$ cat config.mk
export PLATFORM = asap7
export DESIGN_NAME = fsm_ok_run_monitor
export DESIGN_NICKNAME = d
export VERILOG_FILES = /design/src/rtl/fsm_ok_run_monitor.sv
export SDC_FILE = /design/constraint.sdc
export NUM_CORES = 1
export LEC_CHECK = 0
export ABC_AREA = 1
export BUFFER_PORTS_ARGS = -buffer_cell BUFx2_ASAP7_75t_R
export CAP_MARGIN = 10
export CELL_PAD_IN_SITES_DETAIL_PLACEMENT = 0
export CELL_PAD_IN_SITES_GLOBAL_PLACEMENT = 1
export CORE_MARGIN = 1
export CORE_UTILIZATION = 41
export CORNER = BC
export CTS_CLUSTER_DIAMETER = 8
export DETAILED_ROUTE_END_ITERATION = 8
export MAX_ROUTING_LAYER = M5
export PLACE_DENSITY = 0.77
export SYNTH_ARGS = -nofsm -noshare
export SYNTH_HDL_FRONTEND = slang
export SYNTH_SLANG_ARGS = --single-unit
$ cat constraint.sdc
# times in ps, capacitances in fF
create_clock -name clk -period 170 [get_ports clk]
set_input_delay 34 -clock clk [delete_from_list [all_inputs] [get_ports clk]]
set_output_delay 34 -clock clk [all_outputs]
set_load 0.5 [all_outputs]
$ cat src/rtl/fsm_ok_run_monitor.sv
// Run monitor for the sequence-detector ok flag.
// Pulses on run start, measures runs, reports them on a valid/ready slot.
module fsm_ok_run_monitor #(
  parameter int CNT_W   = 8,
  parameter int EVT_W   = 16,
  parameter int MIN_RUN = 2
) (
  input  logic             clk,
  input  logic             rst,
  input  logic             i_ok,
  input  logic             i_clr,
  input  logic             i_ready,
  output logic             o_rise,
  output logic             o_busy,
  output logic             o_valid,
  output logic [CNT_W-1:0] o_run_len,
  output logic [EVT_W-1:0] o_evt_cnt,
  output logic [7:0]       o_drop_cnt
);

  typedef enum logic {
    IDLE = 1'b0,
    RUN  = 1'b1
  } state_t;

  localparam logic [CNT_W-1:0] CNT_MAX = {CNT_W{1'b1}};
  localparam logic [CNT_W-1:0] MIN_LEN = CNT_W'(MIN_RUN);

  state_t           state_q;
  logic [CNT_W-1:0] run_cnt_q;

  logic end_run;
  logic qualify;
  logic xfer;
  logic load;
  logic drop;

  // End-of-run qualification and slot arbitration.
  always_comb begin
    end_run = (state_q == RUN) && !i_ok;
    qualify = end_run && (run_cnt_q >= MIN_LEN);
    xfer    = o_valid && i_ready;
    load    = qualify && (!o_valid || i_ready);
    drop    = qualify && !load;
  end

  assign o_busy = (state_q == RUN);

  // Run FSM, report slot and statistics counters.
  always_ff @(posedge clk) begin
    if (rst) begin
      state_q    <= IDLE;
      run_cnt_q  <= '0;
      o_rise     <= 1'b0;
      o_valid    <= 1'b0;
      o_run_len  <= '0;
      o_evt_cnt  <= '0;
      o_drop_cnt <= '0;
    end else begin
      o_rise <= 1'b0;
      unique case (state_q)
        IDLE: begin
          if (i_ok) begin
            state_q   <= RUN;
            run_cnt_q <= CNT_W'(1);
            o_rise    <= 1'b1;
          end
        end
        RUN: begin
          if (i_ok) begin
            if (run_cnt_q != CNT_MAX)
              run_cnt_q <= run_cnt_q + 1'b1;
          end else begin
            state_q <= IDLE;
          end
        end
        default: state_q <= IDLE;
      endcase

      if (load) begin
        o_valid   <= 1'b1;
        o_run_len <= run_cnt_q;
      end else if (xfer) begin
        o_valid <= 1'b0;
      end

      if (i_clr) begin
        o_evt_cnt  <= '0;
        o_drop_cnt <= '0;
      end else begin
        if (load)
          o_evt_cnt <= o_evt_cnt + 1'b1;
        if (drop && (o_drop_cnt != 8'hFF))
          o_drop_cnt <= o_drop_cnt + 1'b1;
      end
    end
  end

endmodule

# [Word level (Yosys, flattened, before mapping)]
# Index checks and enable logic that the tools add are counted.
[totals] inputBits=5 register_bits=43 out_inout_bits=35 word_cells=38
[op_classes] n_lt_le_gt_ge=1 reduce_logical=14 n_mux=7 n_eq_ne=5 n_bitwise=1 add_sub_neg=3
[op_table] operator="8-bit 2-to-1 mux" count=3
[op_table] operator="16-bit by 1-bit adder with 16-bit output (second input constant)" count=1
[op_table] operator="8-bit by 1-bit adder with 8-bit output (second input constant)" count=2
[op_table] operator="8-bit inequality test (second input constant)" count=2
[op_table] operator="8-bit case mux with 2 select lines" count=1
[op_table] operator="8-bit by 2-bit >= comparator with 1-bit output (second input constant)" count=1
[op_table] operator="1-bit logical AND" count=6
[op_table] operator="2-bit inequality test (second input constant)" count=2
[op_table] operator="2-bit OR reduction" count=2
[op_table] operator="1-bit logical NOT" count=3
[op_table] operator="1-bit 2-to-1 mux" count=3
[op_table] operator="3-bit AND reduction" count=1
[op_table] operator="2-bit by 1-bit inequality test with 1-bit output (second input constant)" count=1
[op_table] operator="2-bit nonzero test" count=1
[op_table] operator="1-bit logical OR" count=1
[op_table] operator="1-bit NOT" count=1

# [Longest topological paths before layout]
# Gate-level depths: netlist of run 1.
[depth] depth_word=7 depth_mapped=9 ltp_nobuf=8

# [Worst setup path after synthesis of run 1]
# OpenSTA, ideal clock, no wires.
[synth_path] kind="flip-flop to flip-flop" startpoint="reg run_cnt_q[2]" endpoint="reg o_evt_cnt[12]" period_less_slack_ps=183.5 t_required_ps=154.8 setup_time_ps=15.2 path_buffers=1 stages_incl_launch_ff=9 setup_slack_ps=-13.5 arrival_time_ps=168.4 path_cell_list="DFFHQNx1 > INVx1 > NOR2x1 > AOI21x1 > NAND2x2 > BUFx12f > NOR2x2 > AO21x2 > NOR2x2"
[synth_between] elab_chain_len=3
[synth_lines] element="start: declaration" line="30" rtl="logic [CNT_W-1:0] run_cnt_q;"
[synth_lines] element="start signal: assignment" line="72" rtl="run_cnt_q <= run_cnt_q + 1'b1;"
[synth_lines] element="8-bit by 2-bit >= comparator with 1-bit output" line="41" rtl="qualify = end_run && (run_cnt_q >= MIN_LEN);"
[synth_lines] element="1-bit logical AND" line="41"
[synth_lines] element="1-bit logical AND" line="43" rtl="load = qualify && (!o_valid || i_ready);"
[synth_lines] element="end signal: assignment" line="92" rtl="o_evt_cnt <= o_evt_cnt + 1'b1;"
[synth_lines] element="end: declaration" line="17" rtl="output logic [EVT_W-1:0] o_evt_cnt,"
# No other way between the ends.
# A chain may end at the register's enable or synchronous reset.

# [Final worst setup path of run 1]
[layout_path] startpoint="reg run_cnt_q[5]" endpoint="reg o_evt_cnt[11]"
# The elaborated chain is that of the path after synthesis.

==> flow_results.org, run 1 <==
** STA
- Final setup slack of the worst path :: -1.16 ps
- Final-report hold violation count :: 0
- The worst pin sits at a relative slew slack of 73.4%.
- The smallest clock period supported by the final layout is computed as 171 ps.
- The clock arrives with 4.67 ps of skew.
- The final max-slew violation count is 0.
- Setup violations, final :: 2
- Dividing the final minimum period by the clock period gives 101%.
- Max frequency :: 5840 MHz
- For the pin with the worst max-slew slack, the measured transition is 85.2 ps.
- Setup repair after global routing could not meet its margin everywhere.

** Finish
- In the final layout, the share of cells above drive strength 1 is 45.0%.
- Final net count :: 386
- Most common cell after layout, fill and taps aside :: BUFx3_ASAP7_75t_R
- Commonest cells after routing, fill and taps aside :: 46 x BUFx3_ASAP7_75t_R, 45 x BUFx2_ASAP7_75t_R, 43 x INVx1_ASAP7_75t_R
- Diodes inserted :: 0
- Storage cell area :: 12.6 sq um
- Compared with the post-synthesis result, the final layout area differs by 32.3%.
- The multi-input combinational cells in the finished layout cover a total of 20.4 sq um.
- Final design instance area without fill :: 46.5 sq um
- # fillers :: 475

** Logic synthesis
- Sequential share of the synthesized area :: 35.7%
- Distinct cell type count after synthesis :: 28
- The average instance in the mapped netlist occupies 0.124 sq um.
- For this run, the number of Yosys warnings is 1.
- Net count of the mapped netlist :: 289
- The synthesized netlist devotes 2.28% of its cell area to XOR and XNOR gates.
- Largest family of logic cells by synthesized area :: simple AND/OR/NAND/NOR gates
- After synthesis the cells add up to 35.1 sq um.
- Synthesis inferred 43 register bits.
- Main synth FF type :: DFFHQNx1_ASAP7_75t_R
- Summing the areas of all fa, ha and maj instances in the mapped netlist gives 0% of the synthesized area.
- Post-synthesis async set-or-reset flop share :: 0%
- Synth Instances :: 284
- The synthesized netlist devotes 29.4% of its cell area to simple gates.
- Leading post-synthesis cells by cell area :: DFFHQNx1_ASAP7_75t_R 36%, AOI21x1_ASAP7_75t_R 10%, NOR2x1_ASAP7_75t_R 9.7%
- Complex-gate fraction of the synthesized area :: 23.0%
- The biggest area contributor in the post-synthesis netlist is DFFHQNx1_ASAP7_75t_R.
- After synthesis, the largest area contributor takes up 35.7% of total cell area.

** Clock tree
- Total of hold buffers inserted after clock tree synthesis :: 0
- Buffer depth of the longest clock path :: 2
- In this run, CTS created clock tree buffers numbering 5.
- The later pin in the worst-skew pair is clocked with a latency of 41 ps.
- Post-CTS clock slew at the launch and capture registers of the worst setup and hold paths :: 31 ps
- Cell at the root of the clock tree :: BUFx2_ASAP7_75t_R
- TritonCTS built the clock tree.
- Count of H-tree levels built during CTS :: 2
- Clock tree synthesis found a total of 43 sinks.

** Pwr
- Pwr per Cell Area :: 13400 nW/um^2
- IR analysis of the VDD net gives a maximum drop of 3.40 mV.
- Summed over all cells, the static leakage comes to 32.5 nW.

** Status
- Run status :: complete, but fails checks
- The checks that failed: negative setup slack.

** Setup path
- Maximum net fanout on the critical path :: 5
- Type of the worst setup path :: reg2reg
- Broken down by cell family, the worst path's largest delay share belongs to simple AND/OR/NAND/NOR gates.
- Tracing the worst setup path back leads to its startpoint at run_cnt_q[5]$_SDFFE_PP0P_.
- In this run the critical register-to-register path is launched from run_cnt_q[5]$_SDFFE_PP0P_.
- STA classifies the critical path startpoint as a register.
- On the worst path, the slowest cell contributes a delay of 48 ps.
- Crit path required time :: 202 ps
- Critical path capture point type :: register
- Together, buffers and inverters on the worst path number 2.
- STA puts the critical path data arrival time at 203 ps.
- Worst-path cell with the longest stage delay :: DFFHQNx1_ASAP7_75t_R
- The critical path goes through NAND2x2 -> NOR2x1 -> AOI21x1 -> NAND2x2 -> BUFx6f -> BUFx6f -> OAI21x1 -> AND3x2.

** Hold path
- In this run the most critical hold path is launched from i_ok.
- The min-delay analysis places its worst path in the category in2reg.

** Global routing
- Entering global routing, the biggest net connects 15 pins.
- The via count of the first global-routing pass is 2424.
- Overflow after GRT :: 0
- First-pass GRT wire length :: 1.04 mm
- Gr usage total :: 8.21%

** Drt
- Number of vias per cell :: 5.42
- Antenna Violating Nets Remaining :: 0
- Final wirelength :: 608 um
- The final route contains 2429 vias.
- First DRT Iteration DRCs :: 35
- Number of search-and-repair iterations in the first detailed-routing pass :: 2
- Average wire per cell in the routed design :: 1.36 um
- Count of unresolved DRC violations after routing :: 0

** Place
- At the end of routability-driven placement, the weighted congestion stood at 0.513.
- Placement Cell Area :: 43.6 sq um
- At the placement stage, the worst setup path has a slack of -3.92 ps.
- Input and output buffers added on the ports amount to 39.
- Summed over all nets, the half-perimeter wirelength after detailed placement is 483 um.

** Floorplanning
- The floorplan step set the die width to 11.3 um.
- Number of placed I/O pins :: 40
- The floorplan step defined a die boundary enclosing 127 sq um.
- In this run the standard cell core region covers 81.8 sq um.
- Initial cell density of the core :: 42.9%
- The die is 11.3 um tall.
- Std cell rows :: 33

** Run
- Max-cap violations in this run came to 0.
## where the power goes
part | internal, W | leakage [nW] | total, W | switching, W
sequential | 0.000382 | 7.21 | 0.000385 | 0.00000260
combinational | 0.0000221 | 25.0 | 0.0000511 | 0.0000290
clock | 0.0000542 | 0.359 | 0.000185 | 0.000131
total | 0.000458 | 32.5 | 0.000621 | 0.000162
## Yosys cell counts (2+ instances only)
cell                  instances
NOR3x1_ASAP7_75t_R            4
INVx1_ASAP7_75t_R            47
AND2x2_ASAP7_75t_R           14
AOI21x1_ASAP7_75t_R          30
NOR2x2_ASAP7_75t_R           11
BUFx6f_ASAP7_75t_R            3
AO21x1_ASAP7_75t_R           21
OAI21x1_ASAP7_75t_R          15
BUFx2_ASAP7_75t_R             2
XOR2x2_ASAP7_75t_R            5
NAND2x2_ASAP7_75t_R           4
AND3x1_ASAP7_75t_R            3
OR3x1_ASAP7_75t_R             2
NAND3x1_ASAP7_75t_R           2
DFFHQNx1_ASAP7_75t_R         43
NAND2x1_ASAP7_75t_R          23
OA21x2_ASAP7_75t_R            6
NOR2x1_ASAP7_75t_R           39
## tightest hold or removal path, delay by kind of cell
family / cells / cell delay, ps
AND/OR/NAND/NOR: 1 / 12
buffers and inverters: 2 / 26
## layer usage
layer | share of wire [%] | routed length (um) | up-vias | track usage [%]
M4 | 5.1 | 31 | 29 | 1.97
M2 | 41 | 252 | 1258 | 14.2
M3 | 49 | 299 | 66 | 12.6
M7 | 0 | 0 | - | -
M5 | 3.9 | 24 | 0 | 1.98
M6 | 0 | 0 | 0 | -
M1 | - | - | 1076 | -
## path summary, 6_finish.rpt
kind / end / slack (ps) / cells after the start
max: o_evt_cnt[11]$_SDFFE_PP0P_ / -1 / 8
min: o_rise$_SDFF_PP0_ / 19 / 3
min reg2reg: o_drop_cnt[7]$_SDFFE_PP0P_ / 41 / 1
max reg2reg: o_evt_cnt[11]$_SDFFE_PP0P_ / -1 / 8
## cell type report
type	instances	area share, %
multi-input combinational	184	43.9
sequential	43	27.1
inverter	50	5.12
timing repair buffer	97	18.5
clock inverter	2	0.314
tap	66	4.14
clock buffer	6	0.942
## repair_timing
action,CTS,global route
gates cloned,1,0
setup buffers,4,10
hold endpoints to repair,0,0
endpoints found under the setup margin,14,40
resized for setup,6,15
pin swaps,10,33
## flip-flops by register name, indices dropped and copies added (netlist names)
register    flops
o_busy          1
o_evt_cnt      16
o_rise          1
run_cnt_q       8
o_run_len       8
o_drop_cnt      8
o_valid         1
## cells by family after synthesis
logic type	after synthesis
XOR/XNOR	5
AND/OR/NAND/NOR	103
buffers and inverters	58
flip-flops	43
AO/OA/AOI/OAI	75
## metrics by stage
| stage | hold WS [ps] | util [%] | setup TNS (ps) | cells | power [W] |
|---|---|---|---|---|---|
| after floorplan | 34.6 | - | -73.2 | 284 | 0.000435 |
| after global placement | 39.9 | 53.3 | -9.10 | 425 | 0.000449 |
| after detailed placement | 39.9 | 53.3 | -25.8 | 425 | 0.000449 |
| after CTS | 18.2 | 54.9 | -11.8 | 438 | 0.000623 |
| after global routing | 16.8 | 56.8 | -73.2 | 448 | 0.000639 |
| final | 19.0 | 56.8 | -2.21 | 448 | 0.000621 |
Power figures use the tool's default switching activity.
==> inputs of run 2 (changes only) <==
CAP_MARGIN = default   (was 10)
CELL_PAD_IN_SITES_DETAIL_PLACEMENT = 1   (was 0)
==> flow_results.org, run 2 (same netlist as run 1, synthesis figures left out) <==
** Clock tree
- The number of levels the H-tree was split into is 2 (unchanged).
- Buffer depth of the longest clock path :: 2 (unchanged)
- Total of hold buffers inserted after clock tree synthesis :: 0 (unchanged)
- Cell at the root of the clock tree :: BUFx2_ASAP7_75t_R (unchanged)
- The clock slew seen by the registers of the worst setup and hold paths came to 30 ps (was 31 ps).
- Clock latency on the worst-skew pair :: 40 ps (was 41 ps)
- Count of clock tree sinks :: 43 (unchanged)
- TritonCTS clock tree :: done (unchanged)
- Number of buffers inserted during clock tree synthesis :: 5 (unchanged)

** Finish
- Commonest cells after routing, fill and taps aside :: 51 x BUFx3_ASAP7_75t_R, 45 x INVx1_ASAP7_75t_R, 43 x BUFx2_ASAP7_75t_R (was 46 x BUFx3_ASAP7_75t_R, 45 x BUFx2_ASAP7_75t_R, 43 x INVx1_ASAP7_75t_R)
- Register name with the most flops :: o_evt_cnt (unchanged)
- The number of diodes was 0 (unchanged).
- The post-layout utilization of the core came to 58.1% (was 56.8%).
- The final-layout fill cell count was 613 (was 475).
- Fraction of final layout cells with drive strength greater than 1 :: 45.4% (was 45.0%)
- The synthesis-to-finish area growth is 35.4% (was 32.3%).
- Final net count :: 393 (was 386)
- The most frequent standard cell in the layout excluding fill and tap cells is BUFx3_ASAP7_75t_R (unchanged).
- The flip-flop count of the largest register, all copies and words added is 16 (unchanged).
- Final design instance area without fill :: 47.6 sq um (was 46.5 sq um)
- Layout Cells excl Fill :: 454 (was 448)

** Drt
- Via count :: 2587 (was 2429)
- The post-route M2 wirelength was 271 um (was 252 um).
- The antenna violation net count after detailed routing came to 0 (unchanged).
- The number of violations reported at the end of detailed-routing iteration 0 came to 36 (was 35).
- The detailed-routing iteration count for the pre-antenna-repair pass was 3 (was 2).
- The total routed wirelength came to 705 um (was 608 um).
- The detailed-route wire length per cell was 1.55 um (was 1.36 um).
- The total length of routed M3 wires was 371 um (was 299 um).
- Count of unresolved DRC violations after routing :: 0 (unchanged)
- Detailed-routed wire length on M4 :: 39 um (was 31 um)
- Number of vias per cell :: 5.70 (was 5.42)

** Pwr
- Net switching fraction of the power :: 24.1% (was 26.1%)
- Static power due to leakage :: 34.4 nW (was 32.5 nW)
- The net load switching power is 0.000158 W (was 0.000162 W).
- The internal power consumption was 0.000499 W (was 0.000458 W).
- The part of the power in the clock network is 33.4% (was 29.8%).
- The maximum ir drop on the vdd rail was 4.93 mV (was 3.40 mV).
- The relative contribution of sequential cells to total power came to 58.6% (was 62.0%).
- The share of total power in combinational logic was 8.0% (was 8.2%).
- Pwr per Cell Area :: 13800 nW/um^2 (was 13400 nW/um^2)

** Setup path
- Type of the worst setup path :: reg2reg (unchanged)
- Slowest cell delay on critical path :: 45 ps (was 48 ps)
- The type of element capturing the critical path is a register (unchanged).
- Startpoint of the most critical register-to-register path :: run_cnt_q[3]$_SDFFE_PP0P_ (was run_cnt_q[5]$_SDFFE_PP0P_)
- Crit path required time :: 201 ps (was 202 ps)
- Path depth of the worst reg2reg path :: 8 (unchanged)
- The arrival time at the worst endpoint is 205 ps (was 203 ps).
- Cell-by-cell listing of the critical path: NAND2x1 -> NOR2x1 -> AOI21x1 -> NAND2x2 -> BUFx6f -> BUFx6f -> AO21x1 -> AOI21x1 (was NAND2x2 -> NOR2x1 -> AOI21x1 -> NAND2x2 -> BUFx6f -> BUFx6f -> OAI21x1 -> AND3x2).
- Worst-path cell with the longest stage delay :: DFFHQNx1_ASAP7_75t_R (unchanged)
- Startpoint of the worst setup timing path :: run_cnt_q[3]$_SDFFE_PP0P_ (was run_cnt_q[5]$_SDFFE_PP0P_)
- The startpoint class of the critical path is a register (unchanged).
- Maximum net fanout on the critical path :: 5 (unchanged)

** Place
- The post-detailed-placement cell area was 43.6 sq um (unchanged).
- Buffers on Ports :: 39 (unchanged)
- Placed wire-length estimate :: 540 um (was 483 um)
- Global placer's final weighted congestion :: 0.513 (unchanged)
- Placed Instances :: 425 (unchanged)

** Hold path
- Hold_sp :: i_ok (unchanged)
- Hold Crit Class :: in2reg (unchanged)
- Depth of the worst hold-timing path :: 3 (unchanged)

** Global routing
- Vias in the first global route :: 2577 (was 2424)
- The global route total overflow is 0 (unchanged).
- The largest net degree at the start of global routing is 15 (unchanged).
- First-pass GRT wire length :: 1.14 mm (was 1.04 mm)
- Gr usage total :: 9.08% (was 8.21%)

** STA
- Max-slew headroom at the worst pin :: 72.0% (was 73.4%)
- RSZ-0062 raised after global routing :: true (unchanged)
- Final setup slack of the worst path :: -3.43 ps (was -1.16 ps)
- Final-report hold violation count :: 0 (unchanged)
- Final period util :: 102% (was 101%)
- Setup violations, final :: 9 (was 2)
- The final max-slew violation count is 0 (unchanged).
- The transition time at the pin with the least slew margin was 89.5 ps (was 85.2 ps).
- Worst Clk Skew :: 4.58 ps (was 4.67 ps)
- The peak clock frequency supported by timing was 5770 MHz (was 5840 MHz).
- Shortest clock period the worst path allows after layout :: 173 ps (was 171 ps)

** Status
- Run status :: complete, but fails checks (unchanged)
- Failing checks: negative setup slack (unchanged).

** Floorplanning
- The area of the placeable core was 81.8 sq um (unchanged).
- The initial core utilization was 42.9% (unchanged).
- The row count came to 33 (unchanged).
- Area enclosed by the die boundary :: 127 sq um (unchanged)
- The chip height is 11.3 um (unchanged).
- The I/O pin count is 40 (unchanged).
- Floorplan die width :: 11.3 um (unchanged)

** Run
- The max-cap violation count came to 0 (unchanged).
[run 2: changes by cell type in the layout (fill, tap and decap cells not counted), sizes merged]
| cell | delta |
|---|---|
| INV | -2 |
| BUF | +8 |
[run 2: path summary, 6_finish.rpt]
| check | endpoint | slack [ps] |
|---|---|---|
| min reg2reg | o_drop_cnt[7]$_SDFFE_PP0P_ | 41 |
| max | o_run_len[0]$_SDFFE_PP0P_ | -3 |
| max reg2reg | o_run_len[0]$_SDFFE_PP0P_ | -3 |
| min | o_rise$_SDFF_PP0_ | 21 |
[run 2: final cells by class]
| cell class | instances | area, sq um | share of cell area [%] |
|---|---|---|---|
| inverters | 50 | 2.39 | 5.03 |
| clock buffers | 7 | 0.714 | 1.50 |
| multi-input cells | 184 | 20.6 | 43.3 |
| flip-flops and latches | 43 | 12.6 | 26.4 |
| well taps | 66 | 1.92 | 4.05 |
| repair buffers | 104 | 9.39 | 19.7 |
[run 2: routing by layer]
metal,vias up,track usage [%],part of all wire (%)
M2,1390,15.2,38
M3,80,14.5,53
M5,0,1.88,3.1
M7,-,-,0
M1,1089,-,-
M6,0,-,0
M4,28,2.19,5.5
[run 2: repair_timing]
item / 4_1_cts / 5_1_grt
setup buffers: 6 / 16
cloned: 1 / 0
gates resized for setup: 9 / 20
pin swaps: 9 / 24
endpoints found under the hold margin: 0 / 0
endpoints found under the setup margin: 16 / 37
[run 2: through the flow]
step	TNS [ps]	setup WS [ps]	power, W	hold slack (ps)
floorplan	-73.2	-9.28	0.000435	34.6
global placement	-9.10	-2.69	0.000449	39.9
detailed placement	-40.3	-5.29	0.000449	39.9
CTS	-5.47	-1.86	0.000658	19.5
global route	-175	-13.1	0.000672	19.1
finish	-22.1	-3.43	0.000657	20.6
[run 2: power by group through the flow]
| stage | Clock (W) | Combinational (W) | Sequential, W |
|---|---|---|---|
| final | 0.000220 | 0.0000525 | 0.000385 |
| after global routing | 0.000232 | 0.0000550 | 0.000385 |
| after CTS | 0.000222 | 0.0000509 | 0.000385 |
| after detailed placement | 0 | 0.0000494 | 0.000400 |
| after global placement | 0 | 0.0000488 | 0.000400 |
| after floorplan | 0 | 0.0000361 | 0.000399 |
[run 2: worst max-delay path: cells and delay by family (launching register included)]
kind	cells	cell delay, ps
buffers and inverters	2	33
flip-flops	1	45
AND/OR/NAND/NOR	3	40
AO/OA/AOI/OAI	3	43
==> inputs of run 3 (changes only) <==
CORE_UTILIZATION = 42   (was 41)
CTS_BUF_LIST = BUFx4_ASAP7_75t_R BUFx8_ASAP7_75t_R   (was default)
PLACE_DENSITY = 0.79   (was 0.77)
==> flow_results.org, run 3 (same netlist as run 1, synthesis figures left out) <==
** Global routing
- Pin count of the biggest net entering global routing :: 14 (was 15)
- The M2 global-route usage came to 14.5% (was 15.2%).
- The overall fraction of global-route tracks in use is 9.16% (was 9.08%).
- The wire length of the first global-routing pass was 1.14 mm (about the same).
- Busiest grt layer :: M3 (was M2)
- Vias in the first global route :: 2599 (was 2577)
- The global-route M3 utilization came to 15.3% (was 14.5%).
- The global route total overflow came to 0 (unchanged).
- M4 Usage GRT :: 2.06% (was 2.19%)

** STA
- The relative max-transition margin came to 73.4% (was 72.0%).
- The peak clock frequency supported by timing came to 5860 MHz (was 5770 MHz).
- The transition time at the pin with the least slew margin is 85.0 ps (was 89.5 ps).
- Sum of negative setup slack :: -0.790 ps (was -22.1 ps)
- The number of endpoints failing setup at the final stage is 3 (was 9).
- The final period demand of the worst path came to 171 ps (was 173 ps).
- The share of the cycle needed by the critical path after routing came to 100% (was 102%).
- RSZ-0062 raised after global routing: true (unchanged).
- The count of endpoints failing hold in the final timing report is 0 (unchanged).
- The least setup slack across all paths after layout is -0.673 ps (was -3.43 ps).
- Number of pins with negative max-slew slack in the final report :: 0 (unchanged)
- The final clock skew came to 2.65 ps (was 4.58 ps).

** Setup path
- The maximum cell stage delay along the critical path was 53 ps (was 45 ps).
- Type of the worst setup path :: reg2reg (unchanged)
- The number of cells on the worst reg-to-reg path is 8 (unchanged).
- Cell-by-cell listing of the critical path :: INVx6 -> NAND2x2 -> AOI21x1 -> NAND2x2 -> BUFx6f -> NOR2x2 -> AO21x2 -> NOR2x2 (was NAND2x1 -> NOR2x1 -> AOI21x1 -> NAND2x2 -> BUFx6f -> BUFx6f -> AO21x1 -> AOI21x1)
- Critical path capture point type :: register (unchanged)
- CP startpoint kind :: register (unchanged)
- End of the worst register-to-register path :: o_evt_cnt[12]$_SDFFE_PP0P_ (was o_run_len[0]$_SDFFE_PP0P_)
- The flop-to-flop setup slack was -0.7 ps (was -3 ps).
- Maximum net fanout on the critical path :: 7 (was 5)
- The cell family with the largest share of critical-path delay is flip-flops (unchanged).
- The arrival time at the worst endpoint is 206 ps (was 205 ps).
- Bufs and invs on worst path :: 2 (unchanged)
- Worst-path cell with the longest stage delay :: DFFHQNx2_ASAP7_75t_R (was DFFHQNx1_ASAP7_75t_R)
- Startpoint of the most critical register-to-register path :: o_busy$_SDFF_PP0_ (was run_cnt_q[3]$_SDFFE_PP0P_)
- Crit path required time :: 205 ps (was 201 ps)

** Floorplanning
- Number of placed I/O pins :: 40 (unchanged)
- Placeable core region :: 80.8 sq um (was 81.8 sq um)
- The chip width was 11.1 um (was 11.3 um).
- Std cell rows :: 33 (unchanged)
- Vertical die dimension :: 11.1 um (was 11.3 um)
- Area enclosed by the die boundary :: 124 sq um (was 127 sq um)
- The initial core utilization was 43.5% (was 42.9%).

** Finish
- Commonest cells after routing, fill and taps aside :: 47 x BUFx3_ASAP7_75t_R, 44 x INVx1_ASAP7_75t_R, 41 x DFFHQNx1_ASAP7_75t_R (was 51 x BUFx3_ASAP7_75t_R, 45 x INVx1_ASAP7_75t_R, 43 x BUFx2_ASAP7_75t_R)
- The number of nets in the layout came to 385 (was 393).
- Register name with the most flops :: o_evt_cnt (unchanged)
- The fraction of layout instances using a drive strength above 1 is 44.6% (was 45.4%).
- Most common cell after layout, fill and taps aside :: BUFx3_ASAP7_75t_R (unchanged)
- The synthesis-to-finish area growth is 31.9% (was 35.4%).
- The post-layout utilization of the core is 57.3% (was 58.1%).
- The flip-flop count of the largest register, all copies and words added came to 16 (unchanged).
- # fillers :: 638 (was 613)
- The number of diodes is 0 (unchanged).
- The final cell count without fillers is 447 (was 454).

** Clock tree
- The number of levels the H-tree was split into came to 2 (unchanged).
- Number of buffers inserted during clock tree synthesis :: 5 (unchanged)
- The CTS tree is done (unchanged).
- Buffer depth of the longest clock path :: 2 (unchanged)
- The number of clock sinks seen by CTS came to 43 (unchanged).
- Cell at the root of the clock tree :: BUFx4_ASAP7_75t_R (was BUFx2_ASAP7_75t_R)
- The clock latency on the worst-skew pair came to 43 ps (was 40 ps).
- Post-CTS clock slew at the launch and capture registers of the worst setup and hold paths :: 20 ps (was 30 ps)

** Drt
- The detailed-route wire length per cell was 1.53 um (was 1.55 um).
- The antenna violation net count after detailed routing was 0 (unchanged).
- Count of unresolved DRC violations after routing :: 0 (unchanged)
- The vias per cell is 5.68 (was 5.70).
- Number of search-and-repair iterations in the first detailed-routing pass :: 3 (unchanged)
- Via count :: 2541 (was 2587)
- The number of violations reported at the end of detailed-routing iteration 0 was 29 (was 36).
- The total routed wirelength came to 686 um (was 705 um).

** Place
- Global placer's final weighted congestion :: 0.543 (was 0.513)
- Placed wire-length estimate :: 534 um (was 540 um)
- Placed Instances :: 426 (was 425)
- Buffers on Ports :: 39 (unchanged)

** Status
- Failing checks :: negative setup slack (unchanged)
- Run status :: complete, but fails checks (unchanged)

** Pwr
- The power per cell area was 14300 nW/um^2 (was 13800 nW/um^2).
- The maximum ir drop on the vdd rail came to 4.58 mV (was 4.93 mV).
- Static power due to leakage :: 32.2 nW (was 34.4 nW)

** Hold path
- The end point of the most critical hold path is o_rise$_SDFF_PP0_ (unchanged).
- Hold Crit Class :: in2reg (unchanged)
- The count of cells along the worst hold path came to 3 (unchanged).
- Hold_sp :: i_ok (unchanged)

** Run
- The max-cap violation count came to 0 (unchanged).
==> run 3: through the flow <==
| stage | total power, W | area, sq um | hold slack, ps | setup WS [ps] |
|---|---|---|---|---|
| global placement | 0.000448 | 43.7 | 39.4 | -10.3 |
| finish | 0.000660 | 46.3 | 17.2 | -0.673 |
| CTS | 0.000666 | 45.7 | 16.7 | -0.220 |
| detailed placement | 0.000448 | 43.7 | 39.8 | -10.8 |
| global route | 0.000678 | 46.3 | 15.7 | -7.60 |
| floorplan | 0.000435 | 35.7 | 34.6 | -9.28 |
==> run 3: cell type report <==
class / instances / area (sq um) / area share (%)
clock buffers: 6 / 0.612 / 1.32
clock inverters: 2 / 0.146 / 0.315
inverters: 50 / 2.36 / 5.10
multi-input cells: 184 / 20.3 / 43.9
flip-flops and latches: 43 / 12.6 / 27.1
well taps: 66 / 1.92 / 4.15
repair buffers: 96 / 8.38 / 18.1
==> run 3: worst min-delay path: stages <==
cell and delay [ps]:
BUFx2_ASAP7_75t_R 12, BUFx3_ASAP7_75t_R 14, AND3x1_ASAP7_75t_R 12
==> run 3: power by group <==
group,internal (W),switching (W)
clock,0.0000909,0.000131
combinational,0.0000236,0.0000297
sequential,0.000382,0.00000275
==> run 3: how the worst max path moves through the flow <==
| stage | cells after the start | from | endpoint | slack (ps) |
|---|---|---|---|---|
| 6_report | 8 | o_busy$_SDFF_PP0_ | o_evt_cnt[12]$_SDFFE_PP0P_ | -0.7 |
| 5_1_grt | 8 | o_busy$_SDFF_PP0_ | o_evt_cnt[12]$_SDFFE_PP0P_ | -8 |
| 4_1_cts | 8 | o_busy$_SDFF_PP0_ | o_evt_cnt[12]$_SDFFE_PP0P_ | -0.2 |
| 3_5_place_dp | 7 | o_evt_cnt[4]$_SDFFE_PP0P_ | o_evt_cnt[14]$_SDFFE_PP0P_ | -11 |
| 3_3_place_gp | 7 | o_evt_cnt[4]$_SDFFE_PP0P_ | o_evt_cnt[14]$_SDFFE_PP0P_ | -10 |
| 2_1_floorplan | 9 | run_cnt_q[5]$_SDFFE_PP0P_ | o_evt_cnt[12]$_SDFFE_PP0P_ | -9 |
==> run 3: repair_timing <==
| action | in CTS | in global routing |
|---|---|---|
| resized for setup | 7 | 8 |
| setup buffers | 9 | 3 |
| hold buffers | 0 | 0 |
| endpoints found under the setup margin | 13 | 34 |
| gates cloned | 1 | 0 |
| pin swaps | 7 | 15 |
==> run 3: metal layers <==
| metal | wire [um] | up-vias |
|---|---|---|
| M1 | - | 1074 |
| M2 | 269 | 1356 |
| M3 | 359 | 78 |
| M4 | 36 | 33 |
| M5 | 21 | 0 |
| M6 | 0 | 0 |
| M7 | 0 | - |
